Note: the PDK is modified. The flow below ran on ASAP7 with modified .lib files, in which the cells' delays, pin capacitances and power were randomly rescaled. The results are therefore not those of the original ASAP7. The other PDK files (.lef, .gds, wire RC) are unchanged.

<file path="config.mk">
export PLATFORM = asap7
export DESIGN_NAME = icache_direct_flat
export DESIGN_NICKNAME = d
export VERILOG_FILES = /design/src/rtl/icache_direct_if.sv /design/src/rtl/icache_direct.sv /design/src/flat_wrapper.sv
export SDC_FILE = /design/constraint.sdc
export NUM_CORES = 1
export LEC_CHECK = 0
export BUFFER_PORTS_ARGS = -buffer_cell BUFx4_ASAP7_75t_R
export CAP_MARGIN = 20
export CORE_MARGIN = 1
export CORE_UTILIZATION = 45
export CORNER = TC
export CTS_CLUSTER_DIAMETER = 5
export DETAILED_ROUTE_END_ITERATION = 16
export PLACE_DENSITY_LB_ADDON = 0.08
export SLEW_MARGIN = 20
export SYNTH_ARGS = -nofsm -noshare
export SYNTH_HDL_FRONTEND = slang
export SYNTH_SLANG_ARGS = --single-unit
export TC_NLDM_LIB_FILES = /design/modified/asap7sc7p5t_AO_RVT_TT_nldm_211120.lib /design/modified/asap7sc7p5t_INVBUF_RVT_TT_nldm_220122.lib /design/modified/asap7sc7p5t_OA_RVT_TT_nldm_211120.lib /design/modified/asap7sc7p5t_SIMPLE_RVT_TT_nldm_211120.lib /design/modified/asap7sc7p5t_SEQ_RVT_TT_nldm_220123.lib
export TNS_END_PERCENT = 100
</file>
<file path="constraint.sdc">
# times in ps, capacitances in fF
create_clock -name CLK -period 460 [get_ports CLK]
set_input_delay 46 -clock CLK [delete_from_list [all_inputs] [get_ports CLK]]
set_output_delay 46 -clock CLK [all_outputs]
set_load 1 [all_outputs]
</file>
<file path="src/rtl/icache_direct_if.sv">
// Fetch-side (datapath) and memory-side signals of the direct-mapped instruction cache.
// The cache uses the slave view; the requester/memory model uses the master view.
interface icache_direct_if;
  logic        imemREN;
  logic [31:0] imemaddr;
  logic        iflush;
  logic        ihit;
  logic [31:0] imemload;
  logic        iREN;
  logic [31:0] iaddr;
  logic        iwait;
  logic [31:0] iload;

  modport slave (
    input  imemREN, imemaddr, iflush, iwait, iload,
    output ihit, imemload, iREN, iaddr
  );

  modport master (
    output imemREN, imemaddr, iflush, iwait, iload,
    input  ihit, imemload, iREN, iaddr
  );
endinterface

</file>
<file path="src/rtl/icache_direct.sv">
// Direct-mapped, one-word-per-set instruction cache with a zero-latency hit path
// and a two-state IDLE/FETCH miss handler.
module icache_direct #(
  parameter int NSETS = 16
) (
  input  logic           CLK,
  input  logic           nRST,
  icache_direct_if.slave bus
);

  localparam int IB = $clog2(NSETS);
  localparam int TW = 30 - IB;

  typedef enum logic {IDLE = 1'b0, FETCH = 1'b1} state_t;

  state_t           state_q, state_d;
  logic [NSETS-1:0] valid_q, valid_d;
  logic [TW-1:0]    tag_q  [NSETS];
  logic [31:0]      data_q [NSETS];

  logic [IB-1:0] idx_s;
  logic [TW-1:0] tag_s;
  logic          hit_s;
  logic          fill_s;
  logic          unused_ok_s;

  assign idx_s       = bus.imemaddr[IB+1:2];
  assign tag_s       = bus.imemaddr[31:IB+2];
  assign unused_ok_s = ^bus.imemaddr[1:0];

  // Next-state, hit detection and fill decision; flush overrides everything
  always_comb begin
    state_d = state_q;
    valid_d = valid_q;
    hit_s   = 1'b0;
    fill_s  = 1'b0;
    case (state_q)
      IDLE: begin
        if (bus.imemREN && !bus.iflush && valid_q[idx_s] && (tag_q[idx_s] == tag_s)) begin
          hit_s = 1'b1;
        end else if (bus.imemREN) begin
          state_d = FETCH;
        end else begin
          state_d = IDLE;
        end
      end
      FETCH: begin
        // Fill completes whenever memory answers, even if the request was dropped
        if (!bus.iwait) begin
          fill_s  = 1'b1;
          state_d = IDLE;
        end else if (!bus.imemREN) begin
          state_d = IDLE;
        end else begin
          state_d = FETCH;
        end
      end
      default: state_d = IDLE;
    endcase
    if (bus.iflush) begin
      state_d = IDLE;
      valid_d = '0;
      fill_s  = 1'b0;
    end else if (fill_s) begin
      valid_d[idx_s] = 1'b1;
    end else begin
      valid_d = valid_q;
    end
  end

  assign bus.ihit     = hit_s;
  assign bus.imemload = hit_s ? data_q[idx_s] : 32'd0;
  assign bus.iREN     = (state_q == FETCH);
  assign bus.iaddr    = (state_q == FETCH) ? {bus.imemaddr[31:2], 2'b00} : 32'd0;

  // State and valid bits, cleared asynchronously so a pending fetch is dropped at once
  always_ff @(posedge CLK or negedge nRST) begin
    if (!nRST) begin
      state_q <= IDLE;
      valid_q <= '0;
    end else begin
      state_q <= state_d;
      valid_q <= valid_d;
    end
  end

  // Tag/data storage; contents are meaningless until the matching valid bit is set
  always_ff @(posedge CLK) begin
    if (fill_s) begin
      tag_q[idx_s]  <= tag_s;
      data_q[idx_s] <= bus.iload;
    end
  end

endmodule

</file>
<file path="src/flat_wrapper.sv">
// flat-port wrapper written by rule: the top's interface ports become plain ports
module icache_direct_flat 
#(
  parameter int NSETS = 16
)
  (CLK, nRST, bus_imemREN, bus_imemaddr, bus_iflush, bus_iwait, bus_iload, bus_ihit, bus_imemload, bus_iREN, bus_iaddr);
  icache_direct_if bus_i ();
  input  logic CLK;
  input  logic nRST;
  input wire logic [$bits(bus_i.imemREN)-1:0] bus_imemREN;
  input wire logic [$bits(bus_i.imemaddr)-1:0] bus_imemaddr;
  input wire logic [$bits(bus_i.iflush)-1:0] bus_iflush;
  input wire logic [$bits(bus_i.iwait)-1:0] bus_iwait;
  input wire logic [$bits(bus_i.iload)-1:0] bus_iload;
  output wire logic [$bits(bus_i.ihit)-1:0] bus_ihit;
  output wire logic [$bits(bus_i.imemload)-1:0] bus_imemload;
  output wire logic [$bits(bus_i.iREN)-1:0] bus_iREN;
  output wire logic [$bits(bus_i.iaddr)-1:0] bus_iaddr;
  assign bus_i.imemREN = bus_imemREN;
  assign bus_i.imemaddr = bus_imemaddr;
  assign bus_i.iflush = bus_iflush;
  assign bus_i.iwait = bus_iwait;
  assign bus_i.iload = bus_iload;
  assign bus_ihit = bus_i.ihit;
  assign bus_imemload = bus_i.imemload;
  assign bus_iREN = bus_i.iREN;
  assign bus_iaddr = bus_i.iaddr;
  icache_direct #(.NSETS(NSETS)) u_core (.CLK(CLK), .nRST(nRST), .bus(bus_i));
endmodule
</file>
<file path="asap7_excerpts/config.mk">
# From asap7/config.mk (excerpt)
# The design's config.mk overrides what is set with ?=.
export DONT_USE_CELLS          = *x1p*_ASAP7* *xp*_ASAP7*
export DONT_USE_CELLS          += SDF* ICG*
export MIN_ROUTING_LAYER       ?= M2
export MIN_CLK_ROUTING_LAYER   ?= M4
export MAX_ROUTING_LAYER       ?= M7
</file>
<file path="asap7_excerpts/tech.lef">
# From asap7/lef/asap7_tech_1x_201209.lef (excerpt)
LAYER M2
  TYPE ROUTING ;
  DIRECTION HORIZONTAL ;
  WIDTH 0.018 ;
  PITCH 0.045 0.036 ;
END M2
LAYER M3
  TYPE ROUTING ;
  DIRECTION VERTICAL ;
  PITCH 0.036 ;
  WIDTH 0.018 ;
END M3
LAYER M4
  TYPE ROUTING ;
  DIRECTION HORIZONTAL ;
  PITCH 0.048 ;
  WIDTH 0.024 ;
END M4
LAYER M5
  TYPE ROUTING ;
  DIRECTION VERTICAL ;
  PITCH 0.048 ;
  WIDTH 0.024 ;
END M5
LAYER M6
  TYPE ROUTING ;
  DIRECTION HORIZONTAL ;
  PITCH 0.064 ;
  WIDTH 0.032 ;
END M6
LAYER M7
  TYPE ROUTING ;
  DIRECTION VERTICAL ;
  PITCH 0.064 ;
  WIDTH 0.032 ;
  TYPE ROUTING ;
  DIRECTION VERTICAL ;
END M7
# From asap7/lef/asap7sc7p5t_28_R_1x_220121a.lef (excerpt)
SITE asap7sc7p5t
  CLASS CORE ;
  SIZE 0.054 BY 0.270 ;
END asap7sc7p5t
</file>
<file path="asap7_excerpts/setRC.tcl">
# From asap7/setRC.tcl (excerpt)
# Resistance in kohm and capacitance in fF, per um of wire. Final timing uses extracted values instead.
set_layer_rc -layer M2 -resistance 4.62311E-02 -capacitance 1.84542E-01
set_layer_rc -layer M3 -resistance 3.63251E-02 -capacitance 1.53955E-01
set_layer_rc -layer M4 -resistance 2.03083E-02 -capacitance 1.89434E-01
set_layer_rc -layer M5 -resistance 1.93005E-02 -capacitance 1.71593E-01
set_layer_rc -layer M6 -resistance 1.18619E-02 -capacitance 1.76146E-01
set_layer_rc -layer M7 -resistance 1.25311E-02 -capacitance 1.47030E-01
set_wire_rc -signal -resistance 3.23151E-02 -capacitance 1.73323E-01
set_wire_rc -clock -resistance 5.13971E-02 -capacitance 1.44549E-01
</file>
<file path="asap7_excerpts/modified/cells.lib">
/* modified .lib (not the original values) */
/* An excerpt, not the whole library; the values are the modified ones that the flow read. It holds,
   for a selection of cell families, the type with the most total area after synthesis of the first
   run. It also covers part of the worst setup path after synthesis of the first run. Delay tables
   are given for some arcs of that path, cut to the rows and columns near its slews and loads. Of an
   arc's conditions, only those that set its delay on the path are kept. The other tables are
   samples, cut to their first index points. Units and nominal conditions, the same in each file,
   are given once. Everything else is left out. */
/* /design/modified/asap7sc7p5t_AO_RVT_TT_nldm_211120.lib (modified) */
library (asap7sc7p5t_AO_RVT_TT_nldm_211120) {
  delay_model : table_lookup;
  capacitive_load_unit (1,ff);
  leakage_power_unit : "1pW";
  time_unit : "1ps";
  voltage_unit : "1V";
  nom_voltage : 0.7;
  lu_table_template (delay_template_7x7_x1) {
    variable_1 : input_net_transition;
    variable_2 : total_output_net_capacitance;
  }
  power_lut_template (power_template_7x7_x1) {
    variable_1 : input_transition_time;
    variable_2 : total_output_net_capacitance;
  }
  cell (AO21x1_ASAP7_75t_R) {
    area : 0.08748;
    leakage_power () {
      value : 223.253;
    }
    pin (Y) {
      direction : output;
      function : "(A1 * A2) + (B)";
      max_capacitance : 46.08;
      internal_power () {
        related_pin : "B";
        when : "(!A1 * !A2)";
        rise_power (power_template_7x7_x1) {
          index_1 ("5, 10, 20");
          index_2 ("0.72, 1.44");
          values ( \
            "0.120276, 0.1251", \
            "0.115325, 0.119877", \
            "0.110475, 0.114311" \
          );
        }
      }
    }
    pin (A1) {
      direction : input;
      capacitance : 0.611627;
      rise_capacitance : 0.611627;
      fall_capacitance : 0.602227;
    }
    pin (A2) {
      direction : input;
      capacitance : 0.627022;
      rise_capacitance : 0.627022;
      fall_capacitance : 0.626571;
    }
    pin (B) {
      direction : input;
      capacitance : 0.627811;
      rise_capacitance : 0.620961;
      fall_capacitance : 0.627811;
    }
  }
  cell (AOI211x1_ASAP7_75t_R) {
    area : 0.17496;
    pin (Y) {
      direction : output;
      function : "(!A1 * !B * !C) + (!A2 * !B * !C)";
      max_capacitance : 46.08;
      timing () {
        related_pin : "B";
        timing_sense : negative_unate;
        timing_type : combinational;
        when : "(!A1 * A2 * !C)";
        cell_rise (delay_template_7x7_x1) {
          index_1 ("10, 20, 40");
          index_2 ("0.72, 1.44");
          values ( \
            "21.1657, 27.5264", \
            "24.8724, 31.304", \
            "30.0888, 37.7976" \
          );
        }
      }
    }
    pin (A1) {
      direction : input;
      capacitance : 0.903487;
      rise_capacitance : 0.894697;
      fall_capacitance : 0.903487;
    }
    pin (A2) {
      direction : input;
      capacitance : 0.995564;
      rise_capacitance : 0.978201;
      fall_capacitance : 0.995564;
    }
    pin (B) {
      direction : input;
      capacitance : 0.968739;
      rise_capacitance : 0.953659;
      fall_capacitance : 0.968739;
    }
    pin (C) {
      direction : input;
      capacitance : 1.06061;
      rise_capacitance : 1.06061;
      fall_capacitance : 1.05986;
    }
  }
}
/* /design/modified/asap7sc7p5t_INVBUF_RVT_TT_nldm_220122.lib (modified) */
library (asap7sc7p5t_INVBUF_RVT_TT_nldm_211120) {
  lu_table_template (delay_template_7x7_x1) {
    variable_1 : input_net_transition;
    variable_2 : total_output_net_capacitance;
  }
  cell (BUFx2_ASAP7_75t_R) {
    area : 0.0729;
    leakage_power () {
      value : 261.938;
    }
    pin (Y) {
      direction : output;
      function : "A";
      max_capacitance : 92.16;
    }
    pin (A) {
      direction : input;
      capacitance : 0.667849;
      rise_capacitance : 0.667849;
      fall_capacitance : 0.667787;
    }
  }
  cell (BUFx3_ASAP7_75t_R) {
    area : 0.08748;
    pin (Y) {
      direction : output;
      function : "A";
      max_capacitance : 92.16;
      timing () {
        related_pin : "A";
        timing_sense : positive_unate;
        timing_type : combinational;
        cell_rise (delay_template_7x7_x1) {
          index_1 ("10, 20, 40, 80");
          index_2 ("2.88, 5.76");
          values ( \
            "18.5279, 22.5357", \
            "21.6321, 25.6129", \
            "26.6655, 30.713", \
            "33.4952, 37.5802" \
          );
        }
      }
    }
    pin (A) {
      direction : input;
      capacitance : 0.786987;
      rise_capacitance : 0.786987;
      fall_capacitance : 0.786957;
    }
  }
  cell (INVx1_ASAP7_75t_R) {
    area : 0.04374;
    leakage_power () {
      value : 65.4833;
    }
    pin (Y) {
      direction : output;
      function : "!A";
      max_capacitance : 46.08;
      timing () {
        related_pin : "A";
        timing_sense : negative_unate;
        timing_type : combinational;
        cell_rise (delay_template_7x7_x1) {
          index_1 ("5, 10, 20");
          index_2 ("0.72, 1.44, 2.88");
          values ( \
            "5.94015, 8.46348, 13.3949", \
            "7.48145, 9.98967, 14.8891", \
            "9.97015, 13.131, 18.2016" \
          );
        }
      }
    }
    pin (A) {
      direction : input;
      capacitance : 0.793508;
      rise_capacitance : 0.793508;
      fall_capacitance : 0.793148;
    }
  }
}
/* /design/modified/asap7sc7p5t_OA_RVT_TT_nldm_211120.lib (modified) */
library (asap7sc7p5t_OA_RVT_TT_nldm_211120) {
  lu_table_template (delay_template_7x7_x1) {
    variable_1 : input_net_transition;
    variable_2 : total_output_net_capacitance;
  }
  cell (OA211x2_ASAP7_75t_R) {
    area : 0.11664;
    leakage_power () {
      value : 156.862;
    }
    pin (Y) {
      direction : output;
      function : "(A1 * B * C) + (A2 * B * C)";
      max_capacitance : 92.16;
    }
    pin (A1) {
      direction : input;
      capacitance : 0.453926;
      rise_capacitance : 0.449304;
      fall_capacitance : 0.453926;
    }
    pin (A2) {
      direction : input;
      capacitance : 0.480724;
      rise_capacitance : 0.480485;
      fall_capacitance : 0.480724;
    }
    pin (B) {
      direction : input;
      capacitance : 0.366245;
      rise_capacitance : 0.366245;
      fall_capacitance : 0.360421;
    }
    pin (C) {
      direction : input;
      capacitance : 0.376142;
      rise_capacitance : 0.376142;
      fall_capacitance : 0.368146;
    }
  }
  cell (OA21x2_ASAP7_75t_R) {
    area : 0.10206;
    pin (Y) {
      direction : output;
      function : "(A1 * B) + (A2 * B)";
      max_capacitance : 92.16;
      timing () {
        related_pin : "B";
        timing_sense : positive_unate;
        timing_type : combinational;
        when : "(A1 * !A2)";
        cell_rise (delay_template_7x7_x1) {
          index_1 ("5, 10, 20");
          index_2 ("1.44, 2.88, 5.76");
          values ( \
            "21.3569, 24.9611, 31.2127", \
            "22.4847, 26.0872, 32.3523", \
            "24.7278, 28.3244, 34.5782" \
          );
        }
      }
    }
    pin (A1) {
      direction : input;
      capacitance : 0.515856;
      rise_capacitance : 0.508845;
      fall_capacitance : 0.515856;
    }
    pin (A2) {
      direction : input;
      capacitance : 0.543949;
      rise_capacitance : 0.543049;
      fall_capacitance : 0.543949;
    }
    pin (B) {
      direction : input;
      capacitance : 0.532568;
      rise_capacitance : 0.532568;
      fall_capacitance : 0.525553;
    }
  }
}
/* /design/modified/asap7sc7p5t_SIMPLE_RVT_TT_nldm_211120.lib (modified) */
library (asap7sc7p5t_SIMPLE_RVT_TT_nldm_211120) {
  lu_table_template (delay_template_7x7_x1) {
    variable_1 : input_net_transition;
    variable_2 : total_output_net_capacitance;
  }
  power_lut_template (power_template_7x7_x1) {
    variable_1 : input_transition_time;
    variable_2 : total_output_net_capacitance;
  }
  cell (AND2x2_ASAP7_75t_R) {
    area : 0.08748;
    leakage_power () {
      value : 265.121;
    }
    pin (Y) {
      direction : output;
      function : "(A * B)";
      max_capacitance : 92.16;
    }
    pin (A) {
      direction : input;
      capacitance : 0.521992;
      rise_capacitance : 0.521992;
      fall_capacitance : 0.507711;
    }
    pin (B) {
      direction : input;
      capacitance : 0.568428;
      rise_capacitance : 0.568107;
      fall_capacitance : 0.568428;
    }
  }
  cell (AND5x2_ASAP7_75t_R) {
    area : 0.2916;
    pin (Y) {
      direction : output;
      function : "(A * B * C * D * E)";
      max_capacitance : 368.64;
      timing () {
        related_pin : "B";
        timing_sense : positive_unate;
        timing_type : combinational;
        cell_rise (delay_template_7x7_x1) {
          index_1 ("10, 20");
          index_2 ("5.76, 11.52");
          values ( \
            "44.2852, 56.8837", \
            "46.5642, 59.1647" \
          );
        }
      }
    }
    pin (A) {
      direction : input;
      capacitance : 1.07721;
      rise_capacitance : 1.07088;
      fall_capacitance : 1.07721;
    }
    pin (B) {
      direction : input;
      capacitance : 1.02489;
      rise_capacitance : 1.02489;
      fall_capacitance : 0.988017;
    }
    pin (C) {
      direction : input;
      capacitance : 1.05604;
      rise_capacitance : 1.05604;
      fall_capacitance : 1.01846;
    }
    pin (D) {
      direction : input;
      capacitance : 1.02343;
      rise_capacitance : 1.02343;
      fall_capacitance : 0.979214;
    }
    pin (E) {
      direction : input;
      capacitance : 1.00973;
      rise_capacitance : 1.00973;
      fall_capacitance : 0.967246;
    }
  }
  cell (NAND2x1_ASAP7_75t_R) {
    area : 0.08748;
    leakage_power () {
      value : 96.7096;
    }
    pin (Y) {
      direction : output;
      function : "(!A) + (!B)";
      max_capacitance : 46.08;
      timing () {
        related_pin : "A";
        timing_sense : negative_unate;
        timing_type : combinational;
        cell_rise (delay_template_7x7_x1) {
          index_1 ("5, 10, 20");
          index_2 ("0.72, 1.44, 2.88");
          values ( \
            "15.877, 20.4122, 29.2579", \
            "18.5015, 23.1856, 32.0018", \
            "24.0986, 28.6944, 37.6198" \
          );
        }
      }
    }
    pin (A) {
      direction : input;
      capacitance : 1.01989;
      rise_capacitance : 1.01989;
      fall_capacitance : 0.98259;
    }
    pin (B) {
      direction : input;
      capacitance : 1.02004;
      rise_capacitance : 1.01851;
      fall_capacitance : 1.02004;
    }
  }
  cell (NOR2x1_ASAP7_75t_R) {
    area : 0.08748;
    leakage_power () {
      value : 141.148;
    }
    pin (Y) {
      direction : output;
      function : "(!A * !B)";
      max_capacitance : 46.08;
      timing () {
        related_pin : "A";
        timing_sense : negative_unate;
        timing_type : combinational;
        cell_rise (delay_template_7x7_x1) {
          index_1 ("5, 10, 20");
          index_2 ("0.72, 1.44");
          values ( \
            "7.88173, 10.2644", \
            "9.15863, 11.5601", \
            "11.186, 13.8582" \
          );
        }
      }
      internal_power () {
        related_pin : "B";
        rise_power (power_template_7x7_x1) {
          index_1 ("5, 10, 20");
          index_2 ("0.72, 1.44");
          values ( \
            "0.191588, 0.195343", \
            "0.185514, 0.191292", \
            "0.181343, 0.184422" \
          );
        }
      }
    }
    pin (A) {
      direction : input;
      capacitance : 1.12152;
      rise_capacitance : 1.07939;
      fall_capacitance : 1.12152;
    }
    pin (B) {
      direction : input;
      capacitance : 1.13924;
      rise_capacitance : 1.13924;
      fall_capacitance : 1.13648;
    }
  }
  cell (OR3x1_ASAP7_75t_R) {
    area : 0.08748;
    leakage_power () {
      value : 169.913;
    }
    pin (Y) {
      direction : output;
      function : "(A) + (B) + (C)";
      max_capacitance : 46.08;
    }
    pin (A) {
      direction : input;
      capacitance : 0.561934;
      rise_capacitance : 0.561934;
      fall_capacitance : 0.559941;
    }
    pin (B) {
      direction : input;
      capacitance : 0.525409;
      rise_capacitance : 0.514656;
      fall_capacitance : 0.525409;
    }
    pin (C) {
      direction : input;
      capacitance : 0.525681;
      rise_capacitance : 0.513924;
      fall_capacitance : 0.525681;
    }
  }
  cell (OR4x1_ASAP7_75t_R) {
    area : 0.10206;
    pin (Y) {
      direction : output;
      function : "(A) + (B) + (C) + (D)";
      max_capacitance : 46.08;
      timing () {
        related_pin : "A";
        timing_sense : positive_unate;
        timing_type : combinational;
        cell_fall (delay_template_7x7_x1) {
          index_1 ("5, 10, 20");
          index_2 ("0.72, 1.44");
          values ( \
            "47.6379, 53.7629", \
            "48.8166, 54.9211", \
            "52.3119, 58.4299" \
          );
        }
      }
    }
    pin (A) {
      direction : input;
      capacitance : 0.566366;
      rise_capacitance : 0.566366;
      fall_capacitance : 0.562873;
    }
    pin (B) {
      direction : input;
      capacitance : 0.524262;
      rise_capacitance : 0.51402;
      fall_capacitance : 0.524262;
    }
    pin (C) {
      direction : input;
      capacitance : 0.520388;
      rise_capacitance : 0.510178;
      fall_capacitance : 0.520388;
    }
    pin (D) {
      direction : input;
      capacitance : 0.53887;
      rise_capacitance : 0.527052;
      fall_capacitance : 0.53887;
    }
  }
  cell (TIEHIx1_ASAP7_75t_R) {
    area : 0.04374;
    leakage_power () {
      value : 1.2451;
    }
    pin (H) {
      direction : output;
      function : "1";
    }
  }
  cell (XNOR2x2_ASAP7_75t_R) {
    area : 0.16038;
    leakage_power () {
      value : 279.114;
    }
    pin (Y) {
      direction : output;
      function : "(A * B) + (!A * !B)";
      max_capacitance : 92.16;
      timing () {
        related_pin : "A";
        timing_sense : positive_unate;
        timing_type : combinational;
        when : "B";
        cell_rise (delay_template_7x7_x1) {
          index_1 ("5, 10");
          index_2 ("1.44, 2.88");
          values ( \
            "20.3331, 23.7646", \
            "21.4052, 24.8363" \
          );
        }
      }
    }
    pin (A) {
      direction : input;
      capacitance : 1.14773;
      rise_capacitance : 1.1427;
      fall_capacitance : 1.14773;
    }
    pin (B) {
      direction : input;
      capacitance : 1.10961;
      rise_capacitance : 1.10961;
      fall_capacitance : 0.986209;
    }
  }
}
/* /design/modified/asap7sc7p5t_SEQ_RVT_TT_nldm_220123.lib (modified) */
library (asap7sc7p5t_SEQ_RVT_TT_nldm_220123) {
  lu_table_template (delay_template_7x7) {
    variable_1 : input_net_transition;
    variable_2 : total_output_net_capacitance;
  }
  power_lut_template (passive_power_template_7x1) {
    variable_1 : input_transition_time;
  }
  cell (DFFHQNx1_ASAP7_75t_R) {
    area : 0.2916;
    leakage_power () {
      value : 284.874;
    }
    pin (QN) {
      direction : output;
      function : "IQN";
      max_capacitance : 46.08;
      timing () {
        related_pin : "CLK";
        timing_sense : non_unate;
        timing_type : rising_edge;
        cell_rise (delay_template_7x7) {
          index_1 ("5, 10, 20");
          index_2 ("0.72, 1.44");
          values ( \
            "41.2593, 45.5475", \
            "42.7779, 47.0709", \
            "45.6452, 49.9395" \
          );
        }
      }
    }
    pin (CLK) {
      direction : input;
      capacitance : 0.427262;
      rise_capacitance : 0.42702;
      fall_capacitance : 0.427262;
      internal_power () {
        when : "(!D * !QN)";
        fall_power (passive_power_template_7x1) {
          index_1 ("5, 10, 20");
          values ( \
            "0.671389, 0.667374, 0.660472" \
          );
        }
      }
    }
    pin (D) {
      direction : input;
      capacitance : 0.50294;
      rise_capacitance : 0.50294;
      fall_capacitance : 0.500135;
    }
    ff (IQN,IQNN) {
      clocked_on : "CLK";
      next_state : "!D";
    }
  }
}
</file>
The following results are with the modified .lib, not the original.
# [Yosys cells after proc, flatten, opt, wreduce, memory -nomap -nowiden]
# Memory sizes are Yosys's and may differ from the RTL's.
# Index checks and enable logic that the tools add are counted.
# W data, S select, Z words.
[totals] ff_bits=17 ram_bits=928 output_inout_bits=66 elab_cells=35 mem_count=2
[classes] n_lt_le_gt_ge=2 eq_ne=1 mux=20 bitwise=2 reduce_logical=6
[mem_list] name="u_core.data_q" depth=16 word_bits=32 read_ports=1 rd_clocked_by_memory_dff=0 write_ports=1 line="icache_direct.sv:19" rtl="logic [31:0] data_q [NSETS];"
[mem_list] name="u_core.tag_q" depth=16 word_bits=26 read_ports=1 rd_clocked_by_memory_dff=0 write_ports=1 line="icache_direct.sv:18" rtl="logic [TW-1:0] tag_q [NSETS];"
[ops] op="$mux W32" n=2
[ops] op="$mux W16" n=2
[ops] op="$eq A26 B26 Y1" n=1
[ops] op="$or A16 B16 Y16" n=1
[ops] op="$mux W1" n=13
[ops] op="$lt A4 B5 Y1 const B" n=1
[ops] op="$bmux W1 S4" n=1
[ops] op="$demux W1 S4" n=1
[ops] op="$ge A4 B1 Y1 const B" n=1
[ops] op="$logic_and A1 B1 Y1" n=4
[ops] op="$pmux W1 S2" n=1
[ops] op="$reduce_bool A2 Y1" n=1
[ops] op="$logic_not A1 Y1" n=1
[ops] op="$not A1 Y1" n=1

# [Longest topological paths before layout]
# Gate-level depths: netlist of the first run.
[logic_depth] ltp_word=7 mapped_depth=14 depth_no_buf=9

# [Least setup slack after synthesis of the first run]
# OpenSTA, ideal clock, no wires.
[synth_timing] path_type="input to output" start="in bus_imemaddr[5]" end="out bus_imemload[10]" arrival_ps=439.4 required_ps=414.0 slack_ps=-25.4 cell_stages=12 path_buffers=4 cell_sequence="BUFx3 > AND2x2 > BUFx2 > BUFx2 > OA211x2 > OR4x1 > AO32x1 > AOI211x1 > AND4x1 > AND5x2 > BUFx3 > OA21x2"
[synth_via] elab_chain_cells=7
[synth_lines] item="from (decl)" line="flat_wrapper.sv:11" rtl="input wire logic [$bits(bus_i.imemaddr)-1:0] bus_imemaddr;"
[synth_lines] item="parallel branches: the longest is 6 deep, another holds $mem_v2 Z16 W26"
[synth_lines] item="$mux W32 (*)" line="icache_direct.sv:72" rtl="assign bus.imemload = hit_s ? data_q[idx_s] : 32'd0;"
[synth_lines] item="to (decl)" line="flat_wrapper.sv:16" rtl="output wire logic [$bits(bus_i.imemload)-1:0] bus_imemload;"
# Every way passes the cells marked *. The select of a mux whose other input is x is not followed.

# [Worst setup path in the final report of the first run]
[layout_timing] start="mem u_core.tag_q[14][4] in the netlist's numbering" end="out bus_imemload[23]"
[layout_via] elab_chain_cells=6
[layout_lines] item="from (decl)" line="icache_direct.sv:18"
[layout_lines] item="$mem_v2 Z16 W26"
[layout_lines] item="$eq A26 B26 Y1" line="icache_direct.sv:39" rtl="if (bus.imemREN && !bus.iflush && valid_q[idx_s] && (tag_q[idx_s] == tag_s)) begin"
[layout_lines] item="$logic_and A1 B1 Y1" line="icache_direct.sv:39"
[layout_lines] item="$mux W1" line="icache_direct.sv:39"
[layout_lines] item="$mux W1" line="icache_direct.sv:37" rtl="case (state_q)"
[layout_lines] item="$mux W32" line="icache_direct.sv:72"
# Every way passes these cells.

# [Cells and area after synthesis of the first run, for the excerpt's cell types]
[synth_cells_by_type] lib_cell="DFFHQNx1" n=928 total_area_um2=270.605
[synth_cells_by_type] lib_cell="AO21x1" n=953 total_area_um2=83.368
[synth_cells_by_type] lib_cell="NOR2x1" n=580 total_area_um2=50.738
[synth_cells_by_type] lib_cell="OA211x2" n=425 total_area_um2=49.572
[synth_cells_by_type] lib_cell="NAND2x1" n=527 total_area_um2=46.102
[synth_cells_by_type] lib_cell="AND2x2" n=404 total_area_um2=35.342
[synth_cells_by_type] lib_cell="BUFx2" n=452 total_area_um2=32.951
[synth_cells_by_type] lib_cell="INVx1" n=444 total_area_um2=19.421
[synth_cells_by_type] lib_cell="OR3x1" n=162 total_area_um2=14.172
[synth_cells_by_type] lib_cell="OA21x2" n=75 total_area_um2=7.654
[synth_cells_by_type] lib_cell="XNOR2x2" n=15 total_area_um2=2.406
[synth_cells_by_type] lib_cell="OR4x1" n=20 total_area_um2=2.041
[synth_cells_by_type] lib_cell="BUFx3" n=22 total_area_um2=1.925
[synth_cells_by_type] lib_cell="AOI211x1" n=6 total_area_um2=1.050
[synth_cells_by_type] lib_cell="AND5x2" n=1 total_area_um2=0.292
[synth_cells_by_type] lib_cell="TIEHIx1" n=1 total_area_um2=0.044
[synth_cells_by_type] lib_cell="other types (28)" n=234 total_area_um2=30.254
[synth_cells_by_type] lib_cell="all cells" n=5249 total_area_um2=647.935

# [Worst setup path after synthesis of the first run, arc by arc]
# OpenSTA, ideal clock, no wires.
[synth_launch] path_type="input to output" input_arrival_ps=46.0
[synth_arcs] lib_cell="BUFx3" pins="A to Y" edges="fall to fall" input_transition_ps=0.0 output_load_fF=7.62 arc_delay_ps=21.9
[synth_arcs] lib_cell="AND2x2" pins="B to Y" edges="fall to fall" input_transition_ps=20.4 output_load_fF=1.03 arc_delay_ps=22.7
[synth_arcs] lib_cell="BUFx2" pins="A to Y" edges="fall to fall" input_transition_ps=8.3 output_load_fF=5.31 arc_delay_ps=25.7
[synth_arcs] lib_cell="BUFx2" pins="A to Y" edges="fall to fall" input_transition_ps=21.1 output_load_fF=4.51 arc_delay_ps=28.6
[synth_arcs] lib_cell="OA211x2" pins="B to Y" edges="fall to fall" input_transition_ps=18.8 output_load_fF=0.56 arc_delay_ps=36.5
[synth_arcs] lib_cell="OR4x1" pins="A to Y" edges="fall to fall" input_transition_ps=12.3 output_load_fF=1.01 arc_delay_ps=52.1
[synth_arcs] lib_cell="AO32x1" pins="B1 to Y" edges="fall to fall" input_transition_ps=24.2 output_load_fF=0.97 arc_delay_ps=52.2
[synth_arcs] lib_cell="AOI211x1" pins="B to Y" edges="fall to rise" input_transition_ps=20.4 output_load_fF=0.60 arc_delay_ps=23.9
[synth_arcs] lib_cell="AND4x1" pins="B to Y" edges="rise to rise" input_transition_ps=29.8 output_load_fF=1.02 arc_delay_ps=33.8
[synth_arcs] lib_cell="AND5x2" pins="B to Y" edges="rise to rise" input_transition_ps=16.8 output_load_fF=5.21 arc_delay_ps=44.6
[synth_arcs] lib_cell="BUFx3" pins="A to Y" edges="rise to rise" input_transition_ps=31.3 output_load_fF=5.33 arc_delay_ps=27.9
[synth_arcs] lib_cell="OA21x2" pins="B to Y" edges="rise to rise" input_transition_ps=19.2 output_load_fF=1.00 arc_delay_ps=23.4
[synth_path_end] arrival_ps=439.4 required_ps=414.0 slack_ps=-25.4

The following results are with the modified .lib, not the original.
==> flow_summary.ini, run 1 <==
[power]
p_per_area_nw_per_um2 = 10410
peakVddDrop_v = 0.006212
p_leak_nw = 1115

[cells_and_area]
drive_gt1_frac = 0.3204
design.final.nets = 5575
area_growth_pct = 14.07
antennaDiodeCount = 0
fillers = 7543
stdcell_count = 5969

[clock_network]
htree_levels = 4
cts.sinks = 945
clk_path_buf_depth = 3
numCtsBuffers = 142
clk_latency_ps = 124
path_clk_slew_ps = 11
cts_tree = done
root_buffer = BUFx8

[logic_synthesis]
ys_seq_area_frac = 0.4276
synth_most_common_cell = AO21x1
synth_warnings = 1
synth_seq_cells = 945
netlist_top_cells_count = AO21x1, DFFHQNx1, NOR2x1
async_flop_share = 0.01799
synth_area_leaders = DFFHQNx1, AO21x1, NOR2x1
syn_area_um2 = 647.9
synth_top_area_share = 0.4176
avgSynthCellArea_um2 = 0.1234
synthFlopType = DFFHQNx1
yosys.area.top_type = DFFHQNx1
synth.distinct_cells = 44
synthCells = 5249

[sta]
finalHoldViolations = 0
worst_slack_ps = -163.5
finalCritPeriodShare = 1.355
max_freq_mhz = 1604
slew_viol_final = 0
rsz0062_at_grt = yes
period_needed_ps = 623.5
maxSlewHeadroom = 0.3109
fin_hold_ws_ps = 13.54
setup_viol = 33
tightestPinTransition_ps = 220.5
finClkSkew_ps = 13.00

[routing]
dr.pass1.iters = 5
wl_m2_um = 7367
route.m4.wl_um = 1433
m3_length_um = 8172
ant_nets = 0
dr.first_iter.drc_count = 1135
routedWlPerCell_um = 2.904
drt-vias-per-instance = 7.878
drc = 0
num_vias = 47020
drt_wl_total_um = 17330

[setup_path]
critPathLaunchType = register
reg2reg_slack_ps = 6
worstReg2RegEnd = u_core.bus.iREN
critPathSlowestCell = OR5x1
cp_max_fo = 12
cp.required_ps = 414
ff2ff_path_depth = 10
worstPathArrival_ps = 578
crit_chain = NAND2x1, OA211x2, AO21x1, AO32x1, OR5x1, NAND2x1, AND4x1, AND5x2, BUFx6f, OA21x2, BUFx6f
end_kind = output pin
critical_path_class = register to output pin
r2r-start = u_core.tag_q[3][10]
slowest_delay_ps = 69

[die]
die_h_um = 39.95
core_um2 = 1433
io_pins = 135
rows = 140
die-area_um2 = 1596
die_w_um = 39.95
start_util = 0.4522

[outcome]
status = finished with violations
violations = setup timing

[global_routing]
grt.total_usage = 0.1264
overflow = 0
grt_pass1_wl_um = 24870
grt_pass1_vias = 40570
grt_max_degree = 147

[place]
dpl.cell_count = 5558
portBuffers = 130
gp_congestion = 0.5818
dp_hpwl_um = 10110

[job]
maxCapViolCount = 0

[hold_path]
hp-class = input pin to async pin
[worst max-delay path: cells and delay by family, from the launching register on]
| kind | cells | cell delay (ps) |
|---|---|---|
| and+or+nand+nor | 5 | 192 |
| DFF | 1 | 49 |
| AOI/OAI and AO/OA | 4 | 156 |
| buffers and inverters | 2 | 43 |
[how the worst max path moves through the flow]
stage                                    start                to  slack, ps
final                      u_core.tag_q[14][4]  bus_imemload[23]       -164
after floorplan                bus_imemaddr[3]  bus_imemload[23]         -9
after CTS                 u_core.tag_q[14][17]   bus_imemload[1]       -171
after detailed placement       bus_imemaddr[2]  bus_imemload[24]       -114
after global placement         bus_imemaddr[2]  bus_imemload[22]       -114
after global routing       u_core.tag_q[14][4]  bus_imemload[20]       -182
[registers in the layout, summed over array words and instances (netlist names)]
name             flops
u_core.valid_q      16
u_core.data_q      512
u_core.tag_q       416
u_core.bus.iREN      1
[area by class of cell]
| cell class | count | area [µm²] | area share |
|---|---|---|---|
| Tap cell | 351 | 10.24 | 0.01385 |
| Timing Repair Buffer | 578 | 58.82 | 0.07958 |
| Clock inverter | 80 | 7.727 | 0.01045 |
| Tie cell | 19 | 0.8311 | 0.001124 |
| Sequential cell | 945 | 277.0 | 0.3748 |
| Inverter | 447 | 19.64 | 0.02657 |
| Multi-Input combinational cell | 3373 | 315.2 | 0.4265 |
| Clock buffer | 176 | 49.60 | 0.06711 |
[per-layer routing]
layer,part of all wire,vias to the layer above,GRT usage
M7,0,-,0
M3,0.47,2435,0.2507
M5,0.021,2,0.02248
M1,-,17830,-
M6,0.000058,0,0
M4,0.083,339,0.02506
M2,0.43,26420,0.3183
[layout by cell type, fill, tap and decap left out, types with 19 or more instances in the layout]
cell type / synthesis / layout
OAI21x1: 36 / 36
INVx1: 444 / 457
INVx2: 3 / 20
BUFx3: 22 / 214
INVx3: 0 / 31
NOR2x1: 580 / 580
AO33x2: 19 / 19
AO21x1: 953 / 953
BUFx2: 452 / 169
OA21x2: 75 / 75
AND2x2: 404 / 403
OA211x2: 425 / 425
OR3x1: 162 / 162
DFFHQNx1: 928 / 928
BUFx4: 0 / 97
OR4x1: 20 / 20
NAND2x1: 527 / 527
BUFx6f: 3 / 100
OR2x2: 24 / 24
BUFx16f: 0 / 146
AND3x1: 77 / 77
[logic make-up after synthesis]
group | count (synthesis) | synth area share
XOR/XNOR | 16 | 0.003960
flip-flops | 945 | 0.4276
buffers and inverters | 929 | 0.08587
AND/OR/NAND/NOR | 1811 | 0.2460
AO/OA/AOI/OAI | 1546 | 0.2364
other | 2 | 0.0001350
[power breakdown]
part | switching [mW] | leakage [nW] | internal [mW] | total (mW)
Clock | 1.39 | 159 | 1.72 | 3.11
Combinational | 0.451 | 698 | 0.552 | 1.00
Sequential | 0.200 | 257 | 3.38 | 3.58
[metrics by stage]
step | setup slack, ps | total power, mW | TNS, ps | cell area [µm²] | util
2_1_floorplan | -8.997 | 4.449 | -230.6 | 650.1 | -
3_3_place_gp | -113.9 | 4.610 | -3724 | 668.3 | 0.4664
6_report | -163.5 | 7.692 | -5188 | 739.1 | 0.5158
4_1_cts | -171.0 | 7.712 | -5460 | 737.8 | 0.5149
3_5_place_dp | -114.4 | 4.610 | -3727 | 668.3 | 0.4664
5_1_grt | -182.3 | 7.871 | -5845 | 739.1 | 0.5158
[what timing repair did]
| action | CTS | global route |
|---|---|---|
| hold buffers | 151 | 0 |
| setup buffers | 1 | 1 |
| hold endpoints to repair | 773 | 0 |
| endpoints found under the setup margin | 33 | 33 |
| pin swaps | 1 | 0 |
| gates resized for setup | 49 | 16 |
Note: power is estimated with default switching activity, not from simulation.
==> run 2, diff against run 1 <==
Settings changed: CTS_BUF_LIST set to BUFx8_ASAP7_75t_R.
The following results are with the modified .lib, not the original.
==> flow_summary.ini, run 2 (same netlist as run 1, synthesis figures left out) <==
[routing]
drt-vias-per-instance = 7.898
m3_length_um = 7946
drc = 0
ant_nets = 0
num_vias = 46440
dr.pass1.iters = 4
route.m4.wl_um = 1355
wl_m2_um = 7273
drt_wl_total_um = 16920
routedWlPerCell_um = 2.877
dr.first_iter.drc_count = 1024

[job]
maxCapViolCount = 0

[place]
portBuffers = 130
dpl.cell_count = 5558
dp_hpwl_um = 10110
gp_congestion = 0.5818

[global_routing]
overflow = 0
grt_max_degree = 147
grt.total_usage = 0.1234
grt_pass1_wl_um = 24350
grt_pass1_vias = 39950

[sta]
setup_viol = 33
maxSlewHeadroom = 0.3286
period_needed_ps = 604.7
rsz0062_at_grt = yes
max_freq_mhz = 1654
tightestPinTransition_ps = 214.9
fin_hold_ws_ps = 12.25
finalCritPeriodShare = 1.315
slew_viol_final = 0
finClkSkew_ps = 7.973
finalHoldViolations = 0
worst_slack_ps = -144.7

[clock_network]
root_buffer = BUFx8
clk_latency_ps = 108
htree_levels = 4
numCtsBuffers = 142
clk_path_buf_depth = 3
cts_tree = done
cts.sinks = 945
path_clk_slew_ps = 14

[die]
die_h_um = 39.95
start_util = 0.4522
rows = 140
die_w_um = 39.95
io_pins = 135
core_um2 = 1433
die-area_um2 = 1596

[cells_and_area]
multi_input_area_um2 = 315.2
area_growth_pct = 9.460
fillers = 7663
final_cell_mix = AO21x1, DFFHQNx1, NOR2x1
largest-register = u_core.data_q
top_regs = u_core.data_q (512), u_core.tag_q (416), u_core.valid_q (16)
design.final.nets = 5486
largest_register_ffs = 512
final_core_util = 0.4950
register_area_um2 = 277.0
antennaDiodeCount = 0
drive_gt1_frac = 0.3062
stdcell_count = 5880
final_common_cell = AO21x1

[power]
total_power_mw = 6.481
p_leak_nw = 1024
p_per_area_nw_per_um2 = 9139
peakVddDrop_v = 0.004158

[setup_path]
critPathSlowestCell = OR5x1
worstPathArrival_ps = 559
cp_max_fo = 12
critical_path_class = register to output pin
critPathLaunchType = register
cp.required_ps = 414
cp.buffers_inverters = 2
slowest_delay_ps = 68
crit_family = simple AND/OR/NAND/NOR gates
end_kind = output pin
crit_chain = NAND2x1, OA211x2, AO21x1, AO32x1, OR5x1, NAND2x1, AND4x1, AND5x2, BUFx6f, OA21x2, BUFx6f

[outcome]
status = finished with violations
violations = setup timing

[hold_path]
hp-class = input pin to register
==> run 2: changes by cell type in the layout (fill, tap and decap cells not counted), sizes merged <==
cell / change
BUF: -107
INV: +24
CKINVDC: -6
==> run 2: path summary, 6_finish.rpt <==
path | slack (ps) | from | depth (start not counted) | to
worst max-delay path | -145 | u_core.tag_q[14][4] | 11 | bus_imemload[23]
worst min-delay path | 12 | bus_iload[3] | 3 | u_core.data_q[13][3]
worst max register to register | 14 | u_core.tag_q[14][4] | 11 | u_core.bus.iREN
worst min register to register | 52 | u_core.valid_q[1] | 1 | u_core.valid_q[1]
max in group asynchronous | 417 | nRST | 5 | u_core.valid_q[12]
min in group asynchronous | 16 | nRST | 5 | u_core.valid_q[10]
==> run 2: tightest hold or removal path: stages <==
cell,delay [ps]
BUFx2,14
BUFx4,31
AO21x1,37
==> run 2: power breakdown <==
part	total, mW	leakage (nW)	internal (mW)	switching [mW]
clock	1.93	80.1	0.902	1.03
combinational	0.989	686	0.545	0.443
sequential	3.56	257	3.36	0.200
total	6.48	1020	4.81	1.67
==> run 2: area by class of cell <==
class                           instances  area share
Clock inverter                         98    0.008860
Multi-Input combinational cell       3373      0.4445
Timing Repair Buffer                  489     0.07378
Tap cell                              351     0.01443
Clock buffer                          158     0.03898
Sequential cell                       945      0.3906
Tie cell                               19    0.001172
Inverter                              447     0.02769
==> run 2: per-stage QoR <==
stage / instance area (µm²) / setup TNS [ps] / setup slack [ps]
after floorplan: 650.1 / -230.6 / -8.997
after global placement: 668.3 / -3724 / -113.9
after detailed placement: 668.3 / -3727 / -114.4
after CTS: 707.9 / -4921 / -154.5
after global routing: 709.2 / -5338 / -167.1
final: 709.2 / -4580 / -144.7
==> run 2: per-layer routing <==
layer / GRT usage / share of wire / vias to the layer above
M4: 0.02394 / 0.080 / 316
M3: 0.2439 / 0.47 / 2351
M6: 0 / 0 / 0
M5: 0.02275 / 0.020 / 0
M2: 0.3111 / 0.43 / 26130
M7: 0 / 0 / -
M1: - / - / 17650
==> run 2: timing repair <==
item                                   4_1_cts  5_1_grt
pin swaps                                    1        0
endpoints found under the hold margin      524        0
setup endpoints to repair                   33       33
hold buffers                                62        0
gates resized for setup                     49       16
setup buffers                                1        1
==> run 3, diff against run 2 <==
Settings changed: CORE_ASPECT_RATIO set to 1.1, CORE_MARGIN 1 to unset.
The following results are with the modified .lib, not the original.
==> flow_summary.ini, run 3 (same netlist as run 1, synthesis figures left out) <==
[cells_and_area]
design.final.nets = 5549
fin_area_um2 = 717.6
largest-register = u_core.data_q
final_cell_mix = AO21x1, DFFHQNx1, NOR2x1
area_growth_pct = 10.75
largest_register_ffs = 512
final_common_cell = AO21x1
top_regs = u_core.data_q (512), u_core.tag_q (416), u_core.valid_q (16)
drive_gt1_frac = 0.3139
antennaDiodeCount = 0

[power]
p_seq_frac = 0.545
p_per_area_nw_per_um2 = 9100
switching_share = 0.2539
power.internal_mw = 4.871
peakVddDrop_v = 0.002772
total_power_mw = 6.530
p_clk_frac = 0.300
p_leak_nw = 1052
p_comb_frac = 0.155
switching_power_mw = 1.658

[sta]
finalHoldViolations = 0
worst_slack_ps = -153.5
max_freq_mhz = 1630
finalCritPeriodShare = 1.334
setup_viol = 33
rsz0062_at_grt = yes
period_needed_ps = 613.5
slew_viol_final = 0
maxSlewHeadroom = 0.3063
fin_tns_setup_ps = -4866
tightestPinTransition_ps = 222.0
finClkSkew_ps = 9.080

[setup_path]
end_kind = output pin
cp_common_cell = BUFx6f
critical_path_class = register to output pin
crit_family = simple AND/OR/NAND/NOR gates
cp.buffers_inverters = 3
reg2reg_slack_ps = 10
critPathLaunchType = register
crit_chain = NAND2x1, OA211x2, AO21x1, AO32x1, OR5x1, NAND2x1, AND4x1, AND5x2, BUFx6f, BUFx6f, OA21x2, BUFx6f
cp.required_ps = 414
critPathSlowestCell = OR5x1
slowest_delay_ps = 62
worstPathArrival_ps = 567
cp_max_fo = 5

[routing]
wl_m2_um = 7073
routedWlPerCell_um = 2.864
m3_length_um = 8268
dr.pass1.iters = 4
drc = 0
dr.first_iter.drc_count = 1133
drt_wl_total_um = 17070
route.m4.wl_um = 1423
drt-vias-per-instance = 7.822
num_vias = 46630
ant_nets = 0

[die]
die-area_um2 = 1596
die_w_um = 38.18
io_pins = 135
core_um2 = 1434
rows = 147
die_h_um = 41.80
start_util = 0.4519

[clock_network]
htree_levels = 4
clk_latency_ps = 107
numCtsBuffers = 140
root_buffer = BUFx8
clk_path_buf_depth = 3
cts_tree = done
cts.sinks = 945
path_clk_slew_ps = 16

[job]
maxCapViolCount = 0

[hold_path]
hp-class = input pin to register

[place]
postPlaceCellArea_um2 = 675.5
portBuffers = 130
dp_hpwl_um = 10350
gp_congestion = 0.5647

[global_routing]
grt_max_degree = 175
overflow = 0
grt_pass1_wl_um = 24600
grt_pass1_vias = 40190
grt.total_usage = 0.1257

[outcome]
violations = setup timing
status = finished with violations
[run 3: cell count changes in the layout (fill, tap and decap cells not counted), sizes merged]
cell,previous run,this run
BUF,647,723
INV,545,534
[run 3: power by group through the flow]
| stage | clock (mW) | combinational, mW | sequential [mW] |
|---|---|---|---|
| floorplan | 0 | 0.825 | 3.62 |
| global placement | 0 | 0.991 | 3.64 |
| detailed placement | 0 | 0.994 | 3.64 |
| finish | 1.96 | 1.01 | 3.56 |
| global route | 2.07 | 1.06 | 3.57 |
| CTS | 1.98 | 1.01 | 3.56 |
[run 3: through the flow]
| stage | instances | util | hold slack (ps) | setup WS [ps] |
|---|---|---|---|---|
| 2_1_floorplan | 5266 | - | 27.38 | -8.997 |
| 3_3_place_gp | 5639 | 0.4711 | 52.54 | -107.4 |
| 3_5_place_dp | 5639 | 0.4711 | 52.51 | -109.4 |
| 4_1_cts | 5954 | 0.4990 | 0.3238 | -161.0 |
| 5_1_grt | 5962 | 0.5005 | 2.785 | -171.4 |
| 6_report | 5962 | 0.5005 | 12.81 | -153.5 |
[run 3: area by class of cell]
cell class              count  area [µm²]
fillers                  7593       716.2
multi-input cells        3373       315.2
flip-flops and latches    945       277.0
repair buffers            554       59.31
clock buffers             169       29.57
inverters                 447       19.64
well taps                 368       10.73
clock inverters            87       5.249
tie cells                  19      0.8311
[run 3: worst paths after layout]
path	from	end	cells after the start
max reg2reg	u_core.tag_q[14][4]	u_core.bus.iREN	12
min reg2reg	u_core.valid_q[1]	u_core.valid_q[1]	1
max in group asynchronous	nRST	u_core.valid_q[8]	5
max	u_core.tag_q[14][4]	bus_imemload[7]	12
min in group asynchronous	nRST	u_core.valid_q[9]	5
min	bus_iload[28]	u_core.data_q[6][28]	3
[run 3: worst min-delay path, delay by kind of cell]
kind            cells  cell delay [ps]
compound gates      1               39
buf+inv             2               45
[run 3: timing repair]
| action | in CTS | in global routing |
|---|---|---|
| gates cloned | 0 | 2 |
| setup buffers | 0 | 4 |
| resized for setup | 40 | 29 |
| setup endpoints to repair | 33 | 33 |
| hold buffers | 59 | 0 |
| hold endpoints to repair | 449 | 0 |
| pin swaps | 1 | 2 |
[run 3: per-layer routing]
layer / vias up / global-route usage / share of wire
M6: 0 / 0 / 0
M4: 321 / 0.02500 / 0.083
M1: 17780 / - / -
M3: 2335 / 0.2553 / 0.48
M2: 26200 / 0.3105 / 0.41
M5: 0 / 0.02122 / 0.018
M7: - / 0 / 0
